`src/rtl/sync_fifo_pro.sv`:
```
// Synchronous FIFO with arbitrary depth, occupancy count, almost-full/empty flags,
// flush and read-valid strobe. Define SYNC_FIFO_ERR_FLAGS_EN to add sticky o_ovf/o_udf.
module sync_fifo_pro #(
  parameter int unsigned DATA_WIDTH    = 8,
  parameter int unsigned FIFO_DEPTH    = 16,
  parameter int unsigned AFULL_THRESH  = FIFO_DEPTH - 2,
  parameter int unsigned AEMPTY_THRESH = 2,
  localparam int unsigned CNT_W        = $clog2(FIFO_DEPTH + 1)
) (
  input  logic                  i_clk,
  input  logic                  i_rts_n,
  input  logic                  i_clr,
  input  logic                  i_push,
  input  logic [DATA_WIDTH-1:0] i_data,
  input  logic                  i_pop,
  output logic [DATA_WIDTH-1:0] o_data,
  output logic                  o_valid,
  output logic                  o_empty,
  output logic                  o_full,
  output logic                  o_afull,
  output logic                  o_aempty,
  output logic [CNT_W-1:0]      o_count
`ifdef SYNC_FIFO_ERR_FLAGS_EN
  ,
  output logic                  o_ovf,
  output logic                  o_udf
`endif
);

  localparam int unsigned PTR_W = $clog2(FIFO_DEPTH);

  logic [DATA_WIDTH-1:0] mem [FIFO_DEPTH];
  logic [PTR_W-1:0]      wr_ptr;
  logic [PTR_W-1:0]      rd_ptr;
  logic [PTR_W-1:0]      wr_ptr_nxt;
  logic [PTR_W-1:0]      rd_ptr_nxt;
  logic [CNT_W-1:0]      count_nxt;
  logic                  push_ok;
  logic                  pop_ok;

  // Acceptance, pointer wrap and next occupancy (reset/flush collapse to empty)
  always_comb begin
    pop_ok     = i_pop & ~o_empty;
    push_ok    = i_push & (~o_full | pop_ok);
    wr_ptr_nxt = wr_ptr;
    rd_ptr_nxt = rd_ptr;
    count_nxt  = o_count;
    if (!i_rts_n || i_clr) begin
      wr_ptr_nxt = '0;
      rd_ptr_nxt = '0;
      count_nxt  = '0;
    end else begin
      if (push_ok) begin
        wr_ptr_nxt = (wr_ptr == PTR_W'(FIFO_DEPTH - 1)) ? '0 : wr_ptr + PTR_W'(1);
      end
      if (pop_ok) begin
        rd_ptr_nxt = (rd_ptr == PTR_W'(FIFO_DEPTH - 1)) ? '0 : rd_ptr + PTR_W'(1);
      end
      if (push_ok && !pop_ok) begin
        count_nxt = o_count + CNT_W'(1);
      end else if (pop_ok && !push_ok) begin
        count_nxt = o_count - CNT_W'(1);
      end
    end
  end

  always_ff @(posedge i_clk) begin
    wr_ptr   <= wr_ptr_nxt;
    rd_ptr   <= rd_ptr_nxt;
    o_count  <= count_nxt;
    o_empty  <= (count_nxt == '0);
    o_full   <= (count_nxt == CNT_W'(FIFO_DEPTH));
    o_afull  <= (count_nxt >= CNT_W'(AFULL_THRESH));
    o_aempty <= (count_nxt <= CNT_W'(AEMPTY_THRESH));
  end

  // Storage is not reset; writes are blocked during reset and flush
  always_ff @(posedge i_clk) begin
    if (i_rts_n && !i_clr && push_ok) begin
      mem[wr_ptr] <= i_data;
    end
  end

  // Registered read port: data appears with o_valid the cycle after an accepted pop
  always_ff @(posedge i_clk) begin
    if (!i_rts_n) begin
      o_data  <= '0;
      o_valid <= 1'b0;
    end else if (i_clr) begin
      o_valid <= 1'b0;
    end else begin
      o_valid <= pop_ok;
      if (pop_ok) begin
        o_data <= mem[rd_ptr];
      end
    end
  end

`ifdef SYNC_FIFO_ERR_FLAGS_EN
  // Sticky overflow/underflow; flush wins over a coincident error
  always_ff @(posedge i_clk) begin
    if (!i_rts_n || i_clr) begin
      o_ovf <= 1'b0;
      o_udf <= 1'b0;
    end else begin
      if (i_push && !push_ok) begin
        o_ovf <= 1'b1;
      end
      if (i_pop && !pop_ok) begin
        o_udf <= 1'b1;
      end
    end
  end
`endif

endmodule

```
`config.mk`:
```
export PLATFORM = asap7
export DESIGN_NAME = sync_fifo_pro
export DESIGN_NICKNAME = d
export VERILOG_FILES = /design/src/rtl/sync_fifo_pro.sv
export SDC_FILE = /design/constraint.sdc
export NUM_CORES = 1
export LEC_CHECK = 0
export ABC_AREA = 1
export BUFFER_PORTS_ARGS = -buffer_cell BUFx2_ASAP7_75t_R
export CORE_MARGIN = 1
export CORE_UTILIZATION = 61
export CORNER = WC
export CTS_CLUSTER_SIZE = 10
export DETAILED_ROUTE_END_ITERATION = 6
export PLACE_DENSITY = 0.81
export SETUP_SLACK_MARGIN = 5.0
export SLEW_MARGIN = 0
export SYNTH_ARGS = -nofsm -noshare
export SYNTH_HDL_FRONTEND = slang
export SYNTH_SLANG_ARGS = --single-unit
```
`constraint.sdc`:
```
# times in ps, capacitances in fF
create_clock -name i_clk -period 1190 [get_ports i_clk]
set_input_delay 178.5 -clock i_clk [delete_from_list [all_inputs] [get_ports i_clk]]
set_output_delay 178.5 -clock i_clk [all_outputs]
set_load 2 [all_outputs]
```
==> impl_metrics.tcl, run 1 <==
set metrics [dict create \
    grtUsageTotal_pct 11.21 \
    clockBufferDepth 2 \
    slew_viol_final 0 \
    routed_wirelength_mm 2.176 \
    outcome "completed" \
    fmax_ghz 1.707 \
    grt_pass1_wl_mm 3.452 \
    syn_inst 852 \
    irDropWorstVdd_v 0.001069 \
    cts_buffers 17 \
    coreArea_sq_um 183.7 \
    cts_setup_buffers 0 \
    die_h_um 15.68 \
    first_global_vias 6878 \
    setup.worst_path.start_class "input pin" \
    fin_worst_skew_ps 10.55 \
    required_ps 1278 \
    wirelength_m2_um 815 \
    grt_setup_unrepaired "false" \
    route.m3.wl_mm 1.129 \
    powerDensity_mw_per_mm2 2441 \
    synth_cell_types 28 \
    ff2ff_path_depth 7 \
    finalSetupViolations 0 \
    via_per_inst 7.536 \
    hold_viol_final 0 \
    cts_tree "done" \
    synth-warning-count 1 \
    remaining_drc_errors 0 \
    finalCoreUtilization_pct 64.96 \
    path_class "in2reg" \
    worstMarginPinSlew_ps 280.3 \
    syn_area_sq_um 114.2 \
    holdBufCountCts 0 \
    clkLatencyLatePin_ps 128 \
    diodes 0 \
    rows 50 \
    synth_area_leader_cell "DFFHQNx1" \
    grt_max_degree 40 \
    maxCapViolations 0 \
    h-tree-depth 4 \
    die_area_sq_um 246.0 \
    drt-initial-drc-count 111 \
    place.detailed.hpwl_mm 1.538 \
    grt_remaining_overflow 0 \
    ios 31 \
    p_leak_nw 1443 \
    drive_gt1_share_pct 12.44 \
    fin_crit_sh_pct 49.24 \
    wire_per_inst_um 2.248 \
    start_util_pct 62.17 \
    firstDrtPassIters 2 \
    wl_m4_um 197 \
    yosys-top-cells-area "DFFHQNx1 (39%), OAI21x1 (19%), NAND2x1 (11%)" \
    hold_class "reg2reg" \
    root_buffer "BUFx4" \
    tns_ps 0 \
    synth_nets 865 \
    die_w_um 15.68 \
    vias 7295 \
    gp_congestion 0.5724 \
    ys_seq_area_share_pct 39.32 \
    slew_headroom_pct 12.41 \
    ant_nets 0 \
    synth-seq-cells 154 \
    clk_pin_slew_worst_paths_ps 24 \
    syn_avg_cell_area_sq_um 0.1341 \
    min_delay_path_depth 1 \
    synth_top_area_share_pct 39.32 \
    nets 868 \
    period_needed_ps 585.9 \
    path_max_fanout 32 \
    cts.sinks 154 \
    areaGrowthSynthToFinish_pct 4.480 \
    io_buffers 30 \
    crit_path_end_kind "flop" \
    critPathArrivalTime_ps 674 \
    ctsResizeCount 0 \
]
critical path, cell delays in order:
cell	delay, ps
BUFx2	20
INVx1	16
NAND2x1	94
INVx1	116
NAND2x2	168
OAI21x1	47
OAI21x1	20
layer usage:
metal	GRT usage (%)	vias to the layer above	share of wire, %
M4	2.742	34	9.1
M2	25.76	4054	37
M1	-	2817	-
M7	0	-	0
M6	0	0	0
M5	2.417	0	1.6
M3	23.36	390	52
cell usage after synthesis:
cell type / number
NAND2x2: 2
OR2x2: 1
DFFHQNx1: 154
INVx3: 1
BUFx12f: 12
AO21x1: 81
OAI21x1: 182
BUFx6f: 6
OR4x2: 3
NOR2x2: 12
INVx2: 3
XOR2x2: 3
NAND2x1: 140
OR3x1: 8
AND2x2: 2
AOI21x1: 55
NOR2x1: 44
AO221x1: 5
BUFx3: 10
AND3x1: 3
BUFx2: 28
OA211x2: 1
NOR3x1: 5
AOI211x1: 8
OA21x2: 4
AO21x2: 1
INVx1: 76
NAND3x1: 2
registers in the layout, indices dropped and copies added, names as in the netlist:
| register | count |
|---|---|
| mem | 128 |
| o_data | 8 |
| o_count | 5 |
| rd_ptr | 4 |
| wr_ptr | 4 |
| o_aempty | 1 |
| o_afull | 1 |
| o_empty | 1 |
| o_full | 1 |
| o_valid | 1 |
metrics by stage:
stage	setup slack, ps	instance area [sq um]	total power [mW]	instances	hold WS (ps)
6_report	604.1	119.3	0.2913	968	75.99
5_1_grt	593.5	119.3	0.2974	968	79.34
3_5_place_dp	495.5	113.2	0.1673	936	76.38
3_3_place_gp	514.3	113.2	0.1666	936	75.67
2_1_floorplan	695.0	114.2	0.1633	852	72.78
4_1_cts	615.6	119.3	0.2916	968	76.61
placed cells by master, fill, tap and decap left out, drive strengths merged:
master / count
NOR2: 56
OR4: 3
OR2: 1
AOI21: 55
OR3: 8
AO221: 5
OA211: 1
AND2: 2
INV: 85
XOR2: 3
BUF: 67
NOR3: 5
DFFHQN: 154
AND3: 3
OA21: 4
NAND3: 2
OAI21: 182
NAND2: 142
AO21: 82
AOI211: 8
report_power, final:
part | switching [mW] | internal (mW)
registers | 0.00614 | 0.132
clock network | 0.0466 | 0.0811
logic | 0.0139 | 0.0106
logic make-up after synthesis:
group | after synthesis | share of synthesized area (%)
AO/OA/AOI/OAI | 337 | 32.82
XOR/XNOR | 3 | 0.4212
buffers and inverters | 136 | 9.203
flip-flops | 154 | 39.32
AND/OR/NAND/NOR | 222 | 18.24
final timing paths:
kind / slack (ps) / endpoint / from
min: 76 / mem[12][5]$_DFFE_PP_ / mem[12][5]$_DFFE_PP_
min reg2reg: 76 / mem[12][5]$_DFFE_PP_ / mem[12][5]$_DFFE_PP_
max: 604 / mem[7][4]$_DFFE_PP_ / i_clr
max reg2reg: 630 / mem[7][4]$_DFFE_PP_ / o_empty$_DFF_P_
layout make-up:
type / count / area [sq um]
Clock inverter: 5 / 0.4082
Inverter: 80 / 3.601
Fill cell: 962 / 64.37
Timing Repair Buffer: 40 / 2.916
Clock buffer: 27 / 5.759
Sequential cell: 154 / 44.94
Multi-Input combinational cell: 562 / 58.80
Tap cell: 100 / 2.916
(Power assumes the default switching activity.)
==> run 2: changes to the inputs <==
clock period = 540 ps   (was 1190 ps; I/O delays follow)
==> impl_metrics.tcl, run 2 (same netlist as run 1, synthesis figures left out) <==
set metrics [dict create \
    hold_viol_final 0 \
    internal_power_mw 0.4888 \
    period_needed_ps 482.7 \
    min_delay_path_depth 3 \
    root_buffer "BUFx4" \
    finalSetupViolations 0 \
    clk_pin_slew_worst_paths_ps 24 \
    pwr-share-clk_pct 44.1 \
    path_max_fanout 32 \
    remaining_drc_errors 0 \
    die_w_um 15.68 \
    hold_path_end "mem[6][6]$_DFFE_PP_" \
    cts_tree "done" \
    pre_cts_slack_ps 71.79 \
    r2r_slack_ps 57 \
    grt_max_degree 50 \
    outcome "completed" \
    required_ps 639 \
    p_leak_nw 1466 \
    largestRegisters "mem x128, o_data x8, o_count x5" \
    pwr-share-comb_pct 8.7 \
    io_buffers 30 \
    layout_commonest_cell "OAI21x1" \
    nets 877 \
    p_switching_mw 0.1543 \
    worstReg2RegStart "o_empty$_DFF_P_" \
    clockBufferDepth 2 \
    crit_path_end_kind "flop" \
    grtUsageTotal_pct 11.51 \
    hold_class "in2reg" \
    switching_share_pct 23.93 \
    grt_pass1_wl_mm 3.551 \
    path_class "reg2reg" \
    grt_remaining_overflow 0 \
    regMostFlops "mem" \
    critPathArrivalTime_ps 582 \
    irDropWorstVdd_v 0.002528 \
    cts_buffers 17 \
    slew_viol_final 0 \
    setup_ws_ps 57.33 \
    largest_reg_flops 128 \
    maxCapViolations 0 \
    min_from "i_data[6]" \
    drt-initial-drc-count 108 \
    vias 7390 \
    diodes 0 \
    ctsResizeCount 0 \
    fin_crit_sh_pct 89.38 \
    setup.worst_path.start_class "flop" \
    place.detailed.hpwl_mm 1.612 \
    gp_congestion 0.6090 \
    fin_worst_skew_ps 8.915 \
    first_global_vias 6906 \
    areaGrowthSynthToFinish_pct 5.399 \
    fmax_ghz 2.072 \
    powerDensity_mw_per_mm2 5354 \
    cts_setup_buffers 0 \
    die_h_um 15.68 \
    tns_ps 0 \
    worstMarginPinSlew_ps 255.5 \
    clkLatencyLatePin_ps 127 \
    firstDrtPassIters 4 \
    final_cell_mix "OAI21x1 (182), DFFHQNx1 (152), NAND2x1 (140), AO21x1 (81), INVx1 (75)" \
    ff2ff_path_depth 8 \
    grt_setup_unrepaired "false" \
    drive_gt1_share_pct 13.34 \
    ant_nets 0 \
    holdBufCountCts 0 \
    via_per_inst 7.564 \
    p_seq_share_pct 47.2 \
    h-tree-depth 4 \
    rows 50 \
    reg2reg_to "mem[11][6]$_DFFE_PP_" \
    die_area_sq_um 246.0 \
    coreArea_sq_um 183.7 \
    cts.sinks 154 \
    ios 31 \
    wire_per_inst_um 2.305 \
    start_util_pct 62.17 \
    slew_headroom_pct 20.15 \
    routed_wirelength_mm 2.252 \
]
[run 2: worst max path at each step]
stage	depth (start not counted)	end	startpoint	slack [ps]
floorplan	7	mem[5][5]$_DFFE_PP_	o_empty$_DFF_P_	106
global placement	7	mem[5][6]$_DFFE_PP_	i_push	79
detailed placement	7	mem[0][2]$_DFFE_PP_	i_push	72
CTS	8	mem[11][6]$_DFFE_PP_	o_empty$_DFF_P_	70
global route	8	mem[3][6]$_DFFE_PP_	o_empty$_DFF_P_	45
finish	8	mem[11][6]$_DFFE_PP_	o_empty$_DFF_P_	57
[run 2: worst max-delay path, cell delays in order (launching register included)]
cell      delay, ps
DFFHQNx1        112
NAND2x2          35
AO21x2           47
OR3x1            75
INVx3            26
NAND2x2          18
BUFx5            75
OAI21x1          35
OAI21x1          19
[run 2: cell type report]
| type | count | area (sq um) |
|---|---|---|
| inverter | 80 | 3.601 |
| tap | 100 | 2.916 |
| clock inverter | 7 | 0.9040 |
| fill | 902 | 63.32 |
| clock buffer | 25 | 5.526 |
| multi-input combinational | 562 | 58.80 |
| timing repair buffer | 49 | 3.703 |
| sequential | 154 | 44.94 |
[run 2: routing by layer]
| layer | vias up | wire (um) | share of wire, % | global-route usage (%) |
|---|---|---|---|---|
| M5 | 5 | 53 | 2.4 | 2.733 |
| M7 | - | 10 | 0.44 | 0.4662 |
| M2 | 4091 | 802 | 36 | 25.44 |
| M6 | 4 | 2 | 0.089 | 0.02592 |
| M4 | 55 | 199 | 8.8 | 2.694 |
| M1 | 2835 | - | - | - |
| M3 | 400 | 1183 | 53 | 24.47 |
[run 2: metrics by stage]
stage	cells	power (mW)	cell area (sq um)	hold WS [ps]	utilization (%)
after global routing	977	0.6557	120.4	41.53	65.53
after floorplan	852	0.3581	114.2	72.78	-
after global placement	945	0.3669	114.0	75.05	62.03
final	977	0.6445	120.4	42.15	65.53
after CTS	977	0.6444	120.4	40.63	65.53
after detailed placement	945	0.3686	114.0	76.05	62.03
[run 2: power by group through the flow]
stage	clock network [mW]	logic (mW)	registers, mW
after floorplan	0	0.0474	0.311
after global placement	0	0.0549	0.312
after detailed placement	0	0.0560	0.313
after CTS	0.284	0.0561	0.304
after global routing	0.292	0.0589	0.305
final	0.284	0.0561	0.304
